[config.mk]
export PLATFORM = asap7
export DESIGN_NAME = led_pattern_ctrl
export DESIGN_NICKNAME = d
export VERILOG_FILES = /design/src/rtl/led_pattern_ctrl_pkg.sv /design/src/rtl/led_pattern_ctrl_tick_gen.sv /design/src/rtl/led_pattern_ctrl.sv
export SDC_FILE = /design/constraint.sdc
export NUM_CORES = 1
export LEC_CHECK = 0
export BUFFER_PORTS_ARGS = -buffer_cell BUFx2_ASAP7_75t_R
export CAP_MARGIN = 20
export CORE_MARGIN = 1.2
export CORE_UTILIZATION = 54
export CORNER = TC
export CTS_CLUSTER_DIAMETER = 50
export DETAILED_ROUTE_END_ITERATION = 6
export GPL_ROUTABILITY_DRIVEN = 1
export PLACE_DENSITY_LB_ADDON = 0.08
export SYNTH_ARGS = -nofsm -noshare
export SYNTH_HDL_FRONTEND = slang
export SYNTH_SLANG_ARGS = --single-unit
[constraint.sdc]
# times in ps, capacitances in fF
create_clock -name in_clk -period 467 [get_ports in_clk]
set_clock_uncertainty 10 [all_clocks]
set_input_delay 23.35 -clock in_clk [delete_from_list [all_inputs] [get_ports in_clk]]
set_output_delay 23.35 -clock in_clk [all_outputs]
set_load 1 [all_outputs]
[src/rtl/led_pattern_ctrl_pkg.sv]
// Shared types and constants for the LED pattern engine.
package led_pkg;

   localparam int LED_W_DEFAULT   = 6;
   localparam int DIV_W_DEFAULT   = 16;
   localparam int DIV_RST_DEFAULT = 49999;

   typedef enum logic [1:0] {
      LED_OFF,
      LED_STATIC,
      LED_BLINK,
      LED_CHASE
   } led_mode_t;

   localparam logic [1:0] ADDR_CTRL   = 2'd0;
   localparam logic [1:0] ADDR_PAT    = 2'd1;
   localparam logic [1:0] ADDR_DIV_LO = 2'd2;
   localparam logic [1:0] ADDR_DIV_HI = 2'd3;

endpackage

[src/rtl/led_pattern_ctrl_tick_gen.sv]
// Prescaler: counts 0..in_div and emits a one-clock tick at the top of the count.
module led_tick_gen
   import led_pkg::*;
#(
   parameter int DIV_W = DIV_W_DEFAULT
) (
   input  logic             in_clk,
   input  logic             in_rst_n,
   input  logic [DIV_W-1:0] in_div,
   input  logic             in_clr,
   output logic             out_tick
);

   logic [DIV_W-1:0] cnt_q, cnt_d;

   // A divider rewrite restarts the period, so it must also suppress the tick.
   assign out_tick = (cnt_q == in_div) && !in_clr;

   always_comb begin
      // NOTE: every always_comb output gets a default first so no path leaves it unassigned (no latch).
      cnt_d = cnt_q + 1'b1;
      if (in_clr || out_tick) begin
         cnt_d = '0;
      end
   end

   // NOTE: state registers use non-blocking assignments so all flops update together at the edge.
   always_ff @(posedge in_clk) begin
      if (!in_rst_n) begin
         cnt_q <= '0;
      end else begin
         cnt_q <= cnt_d;
      end
   end

endmodule

[src/rtl/led_pattern_ctrl.sv]
// Register-mapped LED pattern engine: bus decode, registers, static/blink/chase
// animation and the registered LED output word.
module led_pattern_ctrl
   import led_pkg::*;
#(
   parameter int LED_W   = LED_W_DEFAULT,
   parameter int DIV_W   = DIV_W_DEFAULT,
   parameter int DIV_RST = DIV_RST_DEFAULT
) (
   input  logic             in_clk,
   input  logic             in_rst_n,
   input  logic             in_wr_en,
   input  logic             in_rd_en,
   input  logic [1:0]       in_addr,
   input  logic [7:0]       in_wdata,
   output logic             out_ack,
   output logic [7:0]       out_rdata,
   output logic [LED_W-1:0] out_led
);

   led_mode_t        mode_q, mode_d;
   logic [LED_W-1:0] pattern_q, pattern_d;
   logic [DIV_W-1:0] div_q, div_d;
   logic [LED_W-1:0] work_q, work_d;
   logic             phase_q, phase_d;
   logic [LED_W-1:0] led_q, led_d;
   logic             ack_q, ack_d;
   logic [7:0]       rdata_q, rdata_d;

   logic tick;
   logic div_clr;
   logic reload;

   led_tick_gen #(
      .DIV_W (DIV_W)
   ) u_tick_gen (
      .in_clk   (in_clk),
      .in_rst_n (in_rst_n),
      .in_div   (div_q),
      .in_clr   (div_clr),
      .out_tick (tick)
   );

   always_comb begin
      mode_d    = mode_q;
      pattern_d = pattern_q;
      div_d     = div_q;
      work_d    = work_q;
      phase_d   = phase_q;
      rdata_d   = '0;
      div_clr   = 1'b0;
      reload    = 1'b0;
      ack_d     = in_wr_en | in_rd_en;

      // A write takes priority; a read in the same cycle is dropped.
      if (in_wr_en) begin
         case (in_addr)
            ADDR_CTRL: begin
               mode_d = led_mode_t'(in_wdata[1:0]);
               reload = 1'b1;
            end
            ADDR_PAT: begin
               pattern_d = in_wdata[LED_W-1:0];
               reload    = 1'b1;
            end
            ADDR_DIV_LO: begin
               div_d[7:0] = in_wdata;
               div_clr    = 1'b1;
            end
            default: begin
               div_d[15:8] = in_wdata;
               div_clr     = 1'b1;
            end
         endcase
      end else if (in_rd_en) begin
         case (in_addr)
            ADDR_CTRL:   rdata_d = 8'(mode_q);
            ADDR_PAT:    rdata_d = 8'(pattern_q);
            ADDR_DIV_LO: rdata_d = div_q[7:0];
            default:     rdata_d = div_q[15:8];
         endcase
      end

      // Restarting the animation beats a coincident tick.
      if (reload) begin
         work_d  = pattern_d;
         phase_d = 1'b1;
      end else if (tick) begin
         case (mode_q)
            LED_BLINK: phase_d = ~phase_q;
            LED_CHASE: work_d  = {work_q[LED_W-2:0], work_q[LED_W-1]};
            default:   ;
         endcase
      end

      case (mode_q)
         LED_STATIC: led_d = pattern_q;
         LED_BLINK:  led_d = phase_q ? pattern_q : '0;
         LED_CHASE:  led_d = work_q;
         default:    led_d = '0;
      endcase
   end

   always_ff @(posedge in_clk) begin
      if (!in_rst_n) begin
         mode_q    <= LED_OFF;
         pattern_q <= '0;
         div_q     <= DIV_W'(DIV_RST);
         work_q    <= '0;
         phase_q   <= 1'b1;
         led_q     <= '0;
         ack_q     <= 1'b0;
         rdata_q   <= '0;
      end else begin
         mode_q    <= mode_d;
         pattern_q <= pattern_d;
         div_q     <= div_d;
         work_q    <= work_d;
         phase_q   <= phase_d;
         led_q     <= led_d;
         ack_q     <= ack_d;
         rdata_q   <= rdata_d;
      end
   end

   assign out_ack   = ack_q;
   assign out_rdata = rdata_q;
   assign out_led   = led_q;

endmodule

Word-level counts from Yosys, hierarchy flattened
Index checks and enable logic that the tools add are counted.
{"block": "op_classes", "n_eq_ne": 6, "bitwise_logic": 5, "n_reduce_logical": 16, "add_sub_neg": 1, "muxes": 12}
{"op": "$mux 6", "n": 6}
{"op": "$pmux 8 s3", "n": 1}
{"op": "$pmux 6 s3", "n": 1}
{"op": "$add 16x1->16 const B", "n": 1}
{"op": "$eq 16x16->1", "n": 1}
{"op": "$reduce_and 2->1", "n": 5}
{"op": "$eq 2x2->1 const B", "n": 3}
{"op": "$reduce_or 2->1", "n": 3}
{"op": "$reduce_or 3->1", "n": 2}
{"op": "$eq 2x1->1 const B", "n": 2}
{"op": "$mux 1", "n": 4}
{"op": "$not 1->1", "n": 4}
{"op": "$reduce_bool 2->1", "n": 2}
{"op": "$logic_not 2->1", "n": 1}
{"op": "$logic_and 1x1->1", "n": 1}
{"op": "$logic_not 1->1", "n": 1}
{"op": "$logic_or 1x1->1", "n": 1}
{"op": "$or 1x1->1", "n": 1}
{"block": "word_totals", "wordCells": 50, "register_bits": 62, "inputBits": 14}

Longest topological paths before layout
Gate-level depths: netlist (run 1).
{"block": "logic_depth", "ltp_word": 8, "mapped_depth": 7}

Hierarchy
Synthesis (run 1) repeated with hierarchy kept, for this count alone.
{"block": "hier_totals", "hier_cells": 360, "area_unflattened_um2": 47.604}
{"module": "led_pattern_ctrl", "cells_per_inst": 258, "area_each_um2": 32.615, "seq_area_each_um2": 13.414, "n_inst": 1}
{"module": "led_tick_gen", "cells_per_inst": 102, "area_each_um2": 14.988, "seq_area_each_um2": 4.666, "n_inst": 1}

Worst setup path before layout (run 1)
OpenSTA, ideal clock, no wires.
{"block": "synth_timing", "path_kind": "reg2reg", "start": "register u_tick_gen.cnt_q[0]", "end": "register u_tick_gen.cnt_q[15]", "arrival_time_ps": 319.0, "setup_slack_ps": 123.2, "stages_incl_launch_ff": 7, "synth_period_minus_slack_ps": 343.8, "path_cell_list": "DFFHQNx1 -> OR5x1 -> OR5x1 -> OR3x1 -> OR3x1 -> XOR2x2 -> AND2x4"}
{"block": "synth_between", "elab_chain_cells": 4, "word_cells_on_any_way": 5, "classes_between": "1 x add/sub; 1 x eq/ne; 3 x reduce/logical"}
{"item": "start: declaration", "line_no": "led_pattern_ctrl_tick_gen.sv:14", "rtl": "logic [DIV_W-1:0] cnt_q, cnt_d;"}
{"item": "start signal: assignment", "line_no": "led_pattern_ctrl_tick_gen.sv:32", "rtl": "cnt_q <= cnt_d;"}
{"item": "parallel branches: the longest is 4 deep, another holds $add 16x1->16"}
Several ways; the timed one is not identified.
A chain may end at the register's enable or synchronous reset.

Worst setup path in the final report (run 1)
Ends and elaborated chain as after synthesis.

==> results of run 1 <==
[cell usage in the layout, fill, tap and decap left out, drive strengths merged]
cell type | netlist | final
NAND2 | 46 | 46
AO32 | 1 | 1
OR4 | 2 | 2
NOR2 | 20 | 20
AOI21 | 2 | 2
XOR2 | 21 | 21
AO221 | 1 | 1
OAI21 | 5 | 5
DFFHQN | 62 | 62
BUF | 19 | 61
AO21 | 11 | 11
AND3 | 15 | 15
INV | 34 | 35
AND4 | 4 | 4
OA211 | 26 | 26
OR3 | 18 | 18
OA21 | 23 | 23
OR2 | 5 | 5
OR5 | 4 | 4
AOI211 | 1 | 1
AND2 | 18 | 18
OAI22 | 1 | 1
NAND3 | 4 | 4
[per-stage QoR]
stage | instance area [um2] | setup WS (ps) | hold slack, ps | utilization, % | cells
2_1_floorplan | 44.5 | 123 | 24.0 | - | 343
3_3_place_gp | 47.1 | 113 | 44.9 | 58.6 | 418
3_5_place_dp | 47.1 | 110 | 44.7 | 58.6 | 418
4_1_cts | 50.0 | 105 | 0.0347 | 62.3 | 449
5_1_grt | 50.2 | 98.2 | 3.08 | 62.5 | 452
6_report | 50.2 | 105 | 5.49 | 62.5 | 452
[metal layers]
metal / vias to the layer above / track usage, % / part of all wire, %
M1: 1220 / - / -
M2: 1526 / 18.4 / 47
M3: 109 / 12.7 / 45
M4: 18 / 1.74 / 6.0
M5: 0 / 2.44 / 2.4
M6: 0 / 0 / 0
M7: - / 0 / 0
[state kept, by name, indices dropped and copies added (netlist names)]
register,flops
pattern_q,6
phase_q,1
out_rdata,8
mode_q,2
out_led,6
div_q,16
u_tick_gen.cnt_q,16
work_q,6
out_ack,1
[cell type report]
| cell class | count | area [um2] | area share, % |
|---|---|---|---|
| Clock buffer | 14 | 1.69 | 3.37 |
| Clock inverter | 1 | 0.0729 | 0.145 |
| Inverter | 34 | 1.49 | 2.96 |
| Multi-Input combinational cell | 228 | 23.6 | 46.9 |
| Sequential cell | 62 | 18.1 | 36.0 |
| Tap cell | 66 | 1.92 | 3.83 |
| Timing Repair Buffer | 47 | 3.43 | 6.82 |
[final timing paths]
path / startpoint / end / depth (start not counted)
max: u_tick_gen.cnt_q[0] / u_tick_gen.cnt_q[15] / 6
min: in_wdata[0] / div_q[0] / 5
max reg2reg: u_tick_gen.cnt_q[0] / u_tick_gen.cnt_q[15] / 6
min reg2reg: work_q[2] / work_q[3] / 2
[cell families (layout without fill, tap and decap cells)]
kind of cell / after synthesis / count (layout) / share of synthesized area, %
AOI/OAI and AO/OA: 71 / 71 / 17.4
xor gates and xnor gates: 21 / 21 / 7.57
buffers and inverters: 53 / 96 / 6.45
DFF: 62 / 62 / 40.6
and+or+nand+nor: 136 / 136 / 28.0
[worst max-delay path, cell delays in order (launching register included)]
cell and delay [ps]:
DFFHQNx1 76, OR5x1 61, OR5x1 65, OR3x1 46
OR3x1 38, XOR2x2 36, AND2x4 18
[report_power, final]
part	internal (uW)	switching [uW]	total, uW
clock network	65.0	55.7	121
registers	162	5.68	167
logic	20.0	17.7	37.7
[what timing repair did]
item                                    4_1_cts  5_1_grt
endpoints found under the setup margin        0        0
hold buffers                                 16        3
endpoints found under the hold margin        29        4
==> out/metrics.csv, run 1 <==
metric;value;unit
pwr dens;6490;mW/mm2
share of async-settable or async-resettable flops after synthesis;0;%
total grt overflow;0;
# rows;33;
Crit path required time;508;ps
post-synthesis cell count;343;
Worst VDD drop;2.05;mV
Slew @ Worst Pin;159;ps
overall power;326;uW
TritonCTS clock tree;done;
# nets final;396;
Die W;11.5;um
setup violation total in the final timing report;0;
fraction of the yosys area taken by sequential cells;40.6;%
fmax;2.76;GHz
mapped cell area;44.5;um2
CP Max Fanout;6;
status;finished, final reports clean;
H-tree depth;3;
Tcrit/Tclk final;77.6;%
core area;80.4;um2
RSZ-0062 raised after global routing;false;
FF+latch count, synth;62;
Post-Syn Area per Cell;0.130;um2
M3 wire length;344;um
Iter 0 DRT Violations;99;
via count;2873;
critical path class;flip-flop to flip-flop;
CP Capture Type;flip-flop;
Overall Global Routing Usage;7.19;%
commonest cells in the netlist;DFFHQNx1, NAND2x1, INVx1, OA211x2, OA21x2;
gpl congestion;0.545;
Synth Net Count;357;
Pleak;0.0452;uW
post-CTS sizing;0;
min Tclk post-route;362;ps
Max Slew Vio Count;0;
Startpoint Class;flip-flop;
WL M4;46;um
CTS sink cnt;62;
Netlist cell types;24;
Port Buf Inserts;28;
clock latency on the worst-skew pair;62;ps
ys flop type;DFFHQNx1;
area leader, netlist;DFFHQNx1;
Setup TNS;0;ps
pin count of the biggest net entering global routing;41;
Max Cap Violations;0;
drt wl/cell;1.69;um
Via density;6.36;
drt total wl;764;um
post-DP HPWL;552;um
Reg clk slew, reported paths;32;ps
Die Span Y;11.5;um
YS warnings;1;
initial core utilization;55.4;%
Max transition margin;50.5;%
Worst Hold Class;primary input to flip-flop;
wl on M2;356;um
Post-CTS Setup Bufs;0;
area share of the largest cell type after synthesis;40.6;%
Ant. Diodes;0;
fill count;442;
first-pass GRT wire length;1.23;mm
Crit path arrival time;403;ps
synth top area cells;DFFHQNx1, NAND2x1, XOR2x2;
top-count cell post-synth;DFFHQNx1;
vias in the first global route;2612;
ratio of cells with drive above 1 in the final layout;40.2;%
CTS max path bufs;2;
die area;132;um2
worst reg2reg setup slack;105;ps
Residual DRC;0;
Area Overhead vs Synth;12.9;%
number of routed nets with antenna violations;0;
Root Buffer Master;BUFx2;
# IOs;29;
Inserted Clock Buffers;9;
DRT Pass-1 Iters;3;
Final Hold Fails;0;
Note: power is estimated with default switching activity, not from simulation.
==> inputs of run 2 (changes only) <==
--- a/config.mk
+++ b/config.mk
@@ -5,6 +5,7 @@
 export SDC_FILE = /design/constraint.sdc
 export NUM_CORES = 1
 export LEC_CHECK = 0
+export ABC_AREA = 1
 export BUFFER_PORTS_ARGS = -buffer_cell BUFx2_ASAP7_75t_R
 export CAP_MARGIN = 20
 export CORE_MARGIN = 1.2
==> constraint.sdc (replaced) <==
# times in ps, capacitances in fF
create_clock -name in_clk -period 360 [get_ports in_clk]
set_clock_uncertainty 10 [all_clocks]
set_input_delay 18 -clock in_clk [delete_from_list [all_inputs] [get_ports in_clk]]
set_output_delay 18 -clock in_clk [all_outputs]
set_load 1 [all_outputs]
==> out/metrics.csv, run 2 <==
metric;value;unit
FF-to-FF path depth;8;
setup violation total in the final timing report;0;
share of async-settable or async-resettable flops after synthesis;0;%
total grt overflow;0;
overall power;417;uW
CTS sink cnt;62;
most common cell after layout, fill and taps aside;DFFHQNx1;
synth top area cells;DFFHQNx1, NOR2x1, NAND2x1;
core area;86.8;um2
Synth Net Count;388;
critical path class;flip-flop to flip-flop;
first-pass GRT wire length;1.35;mm
Netlist cell types;30;
worst reg2reg setup slack;53;ps
post-DP HPWL;639;um
Max Slew Vio Count;0;
Tcrit/Tclk final;85.2;%
H-tree depth;3;
Ant. Diodes;0;
Worst Hold Class;primary input to flip-flop;
Max transition margin;56.7;%
YS warnings;1;
CTS max path bufs;2;
# rows;34;
pwr dens;7640;mW/mm2
Root Buffer Master;BUFx2;
Slew @ Worst Pin;138;ps
Die Span Y;11.9;um
Crit path required time;407;ps
Worst VDD drop;2.00;mV
FF+latch count, synth;62;
commonest cells in the netlist;DFFHQNx1, INVx1, NOR2x1, NAND2x1, OR3x1;
area leader, netlist;DFFHQNx1;
fraction of the yosys area taken by sequential cells;37.1;%
WP buf/inv;0;
Overall Global Routing Usage;7.61;%
# IOs;29;
Crit path arrival time;354;ps
fin cells;498;
top-count cell post-synth;DFFHQNx1;
clock latency on the worst-skew pair;63;ps
area share of the largest cell type after synthesis;37.1;%
Via density;6.11;
Pleak;0.0470;uW
drt wl/cell;1.65;um
ys flop type;DFFHQNx1;
Final Hold Fails;0;
drt total wl;820;um
RSZ-0062 raised after global routing;false;
Die W;11.9;um
Startpoint Class;flip-flop;
fmax;3.26;GHz
DRT Pass-1 Iters;4;
dpl cells;461;
Inserted Clock Buffers;9;
CP max stage delay;78;ps
mapped cell area;48.7;um2
post-synthesis cell count;374;
# nets final;439;
fill count;499;
Post-Syn Area per Cell;0.130;um2
Area Overhead vs Synth;12.2;%
Port Buf Inserts;28;
TritonCTS clock tree;done;
footprint of the multi-input gates;26.5;um2
slowest CP cell;DFFHQNx1;
register area;18.1;um2
CP Capture Type;flip-flop;
number of routed nets with antenna violations;0;
Iter 0 DRT Violations;54;
Max Cap Violations;0;
critical path's top delay family;simple AND/OR/NAND/NOR gates;
Reg clk slew, reported paths;33;ps
gpl congestion;0.572;
status;finished, final reports clean;
pin count of the biggest net entering global routing;17;
vias in the first global route;2877;
worst path cell trace;XNOR2x1 -> NAND2x2 -> NOR2x2 -> NAND2x2 -> NOR2x2 -> NOR2x2 -> NAND2x2 -> NOR3x1;
via count;3043;
cell count along the critical path;8;
min Tclk post-route;307;ps
die area;142;um2
hold path cells;5;
ratio of cells with drive above 1 in the final layout;30.9;%
initial core utilization;56.1;%
CP Max Fanout;16;
Setup TNS;0;ps
commonest non-fill, non-tap cells in the layout;DFFHQNx1, BUFx2, INVx1;
Residual DRC;0;
post-CTS sizing;0;
-- run 2: metal layers --
layer	vias up	wire length, um	global-route usage (%)
M1	1265	-	-
M2	1580	332	18.7
M3	169	370	13.7
M4	29	95	2.42
M5	0	21	2.59
M6	0	0	0
M7	-	0	0
-- run 2: worst paths after layout --
kind	startpoint	endpoint
setup / recovery	u_tick_gen.cnt_q[13]	u_tick_gen.cnt_q[2]
hold / removal	in_wdata[2]	pattern_q[2]
setup reg to reg	u_tick_gen.cnt_q[13]	u_tick_gen.cnt_q[2]
hold reg to reg	phase_q	phase_q
-- run 2: area by class of cell --
type | instances | share of cell area [%]
Clock inverter | 1 | 0.133
Sequential cell | 62 | 33.1
Clock buffer | 15 | 2.88
Timing Repair Buffer | 50 | 6.70
Inverter | 60 | 5.10
Multi-Input combinational cell | 242 | 48.5
Tap cell | 68 | 3.63
-- run 2: worst reg2reg max path, delay by kind of cell, from the launching register on --
family / cells / stage delay [ps]
xor+xnor: 1 / 36
simple gates: 7 / 177
flops: 1 / 78
-- run 2: timing repair --
item | CTS | global route
hold buffers | 20 | 1
setup buffers | 0 | 0
endpoints found under the setup margin | 0 | 0
endpoints found under the hold margin | 29 | 1
-- run 2: through the flow --
step	setup WS [ps]	hold slack (ps)	util [%]	instance area, um2
3_3_place_gp	65.5	37.2	59.3	51.4
2_1_floorplan	82.9	18.7	-	48.7
3_5_place_dp	60.7	37.1	59.3	51.4
6_report	53.2	1.50	63.0	54.6
4_1_cts	52.7	0.353	62.9	54.5
5_1_grt	38.8	0.626	63.0	54.6
-- run 2: logic make-up (layout without fill, tap and decap cells) --
logic type | Yosys count | count (layout) | share of synthesized area [%]
and+or+nand+nor | 152 | 152 | 30.6
buffers and inverters | 70 | 126 | 8.53
DFF | 62 | 62 | 37.1
xor gates and xnor gates | 26 | 26 | 9.04
AOI/OAI and AO/OA | 64 | 64 | 14.7
-- run 2: report_power, final --
group / internal [uW] / switching [uW] / total, uW
logic: 22.8 / 31.8 / 54.6
clock network: 73.4 / 72.9 / 146
registers: 210 / 6.20 / 216
total: 306 / 111 / 417
==> inputs of run 3 (changes only) <==
--- a/config.mk
+++ b/config.mk
@@ -11,6 +11,7 @@
 export CORE_MARGIN = 1.2
 export CORE_UTILIZATION = 54
 export CORNER = TC
+export CTS_BUF_LIST = BUFx4_ASAP7_75t_R
 export CTS_CLUSTER_DIAMETER = 50
 export DETAILED_ROUTE_END_ITERATION = 6
 export GPL_ROUTABILITY_DRIVEN = 1
==> out/metrics.csv, run 3 (same netlist as run 2, synthesis figures left out) <==
metric;value;unit
status;finished, final reports clean;
final core occ;62.0;%
commonest non-fill, non-tap cells in the layout;DFFHQNx1, INVx1, NOR2x1;
CTS max path bufs;2;
CP Max Fanout;16;
TritonCTS clock tree;done;
drt total wl;809;um
CP Capture Type;flip-flop;
worst reg2reg setup slack;55;ps
Die Span Y;11.9;um
critical path class;flip-flop to flip-flop;
reg-to-reg endpoint;u_tick_gen.cnt_q[2];
Worst Hold Class;primary input to flip-flop;
Max Cap Violations;0;
hold path cells;5;
post-DP HPWL;639;um
# rows;34;
core area;86.8;um2
# IOs;29;
# nets final;431;
pin count of the biggest net entering global routing;17;
via count;2996;
Residual DRC;0;
Setup TNS;0;ps
Root Buffer Master;BUFx4;
CP max stage delay;75;ps
Max transition margin;56.8;%
fmax;3.28;GHz
DRT Pass-1 Iters;4;
Overall Global Routing Usage;7.54;%
setup violation total in the final timing report;0;
Crit path arrival time;349;ps
most common cell after layout, fill and taps aside;DFFHQNx1;
Tcrit/Tclk final;84.6;%
die area;142;um2
Max Slew Vio Count;0;
Ant. Diodes;0;
ratio of cells with drive above 1 in the final layout;29.6;%
Slew @ Worst Pin;138;ps
number of routed nets with antenna violations;0;
Startpoint Class;flip-flop;
Reg clk slew, reported paths;22;ps
Worst VDD drop;2.63;mV
total grt overflow;0;
Hold Crit Endpoint;pattern_q[4];
clock latency on the worst-skew pair;62;ps
Area Overhead vs Synth;10.4;%
first-pass GRT wire length;1.33;mm
Via density;6.11;
CTS sink cnt;62;
FF-to-FF path depth;8;
H-tree depth;3;
min Tclk post-route;305;ps
worst path cell trace;XNOR2x1 -> NAND2x2 -> NOR2x2 -> NAND2x2 -> NOR2x2 -> NOR2x2 -> NAND2x2 -> NOR3x1;
Iter 0 DRT Violations;81;
Port Buf Inserts;28;
pwr dens;7390;mW/mm2
Die W;11.9;um
hold bufs inserted after CTS;13;
slowest CP cell;DFFHQNx1;
RR Startpoint;u_tick_gen.cnt_q[13];
Crit path required time;404;ps
initial core utilization;56.1;%
gpl congestion;0.572;
Post-CTS Setup Bufs;0;
post-CTS sizing;0;
vias in the first global route;2820;
Final Hold Fails;0;
hold path start;in_wdata[4];
drt wl/cell;1.65;um
Inserted Clock Buffers;9;
Pleak;0.0459;uW
RSZ-0062 raised after global routing;false;
## run 3: changes by cell type in the layout (fill, tap and decap cells not counted), sizes merged
cell | previous run | this run
BUF | 65 | 52
INV | 61 | 66
## run 3: routing by layer
| layer | wire length (um) | track usage (%) | vias to the layer above |
|---|---|---|---|
| M7 | 0 | 0 | - |
| M6 | 0 | 0 | 0 |
| M5 | 24 | 2.32 | 0 |
| M4 | 93 | 2.65 | 28 |
| M3 | 359 | 13.4 | 159 |
| M2 | 332 | 18.7 | 1559 |
| M1 | - | - | 1250 |
## run 3: final cells by class
| type | count | area [um2] |
|---|---|---|
| fill | 499 | 33.0 |
| tap | 68 | 1.98 |
| clock buffer | 10 | 1.02 |
| clock inverter | 6 | 0.365 |
| sequential | 62 | 18.1 |
| timing repair buffer | 42 | 3.08 |
| inverter | 60 | 2.78 |
| multi-input combinational | 242 | 26.5 |
## run 3: power breakdown
| part | internal [uW] | leakage (uW) | switching, uW |
|---|---|---|---|
| sequential | 211 | 0.0137 | 6.19 |
| combinational | 21.7 | 0.0307 | 31.4 |
| clock | 54.1 | 0.00153 | 73.3 |
| total | 287 | 0.0459 | 111 |
## run 3: how the worst max path moves through the flow
stage,start,end,slack (ps),cells past startpoint
floorplan,u_tick_gen.cnt_q[4],u_tick_gen.cnt_q[14],83,9
global placement,u_tick_gen.cnt_q[13],u_tick_gen.cnt_q[2],65,8
detailed placement,u_tick_gen.cnt_q[13],u_tick_gen.cnt_q[2],61,8
CTS,u_tick_gen.cnt_q[13],u_tick_gen.cnt_q[2],55,8
global route,u_tick_gen.cnt_q[13],u_tick_gen.cnt_q[2],41,8
finish,u_tick_gen.cnt_q[13],u_tick_gen.cnt_q[2],55,8
## run 3: critical path: cells and delay by family (launching register included)
kind	cells	cell delay (ps)
XOR/XNOR	1	35
flip-flops	1	75
AND/OR/NAND/NOR	7	168
## run 3: per-stage QoR
stage | instances | total power [uW] | cell area [um2] | hold WS [ps] | setup WS (ps)
CTS | 490 | 399 | 53.8 | 1.47 | 54.8
floorplan | 374 | 269 | 48.7 | 18.7 | 82.9
global route | 490 | 408 | 53.8 | 0.138 | 41.4
detailed placement | 461 | 276 | 51.4 | 37.1 | 60.7
finish | 490 | 398 | 53.8 | 1.53 | 55.4
global placement | 461 | 276 | 51.4 | 37.2 | 65.5
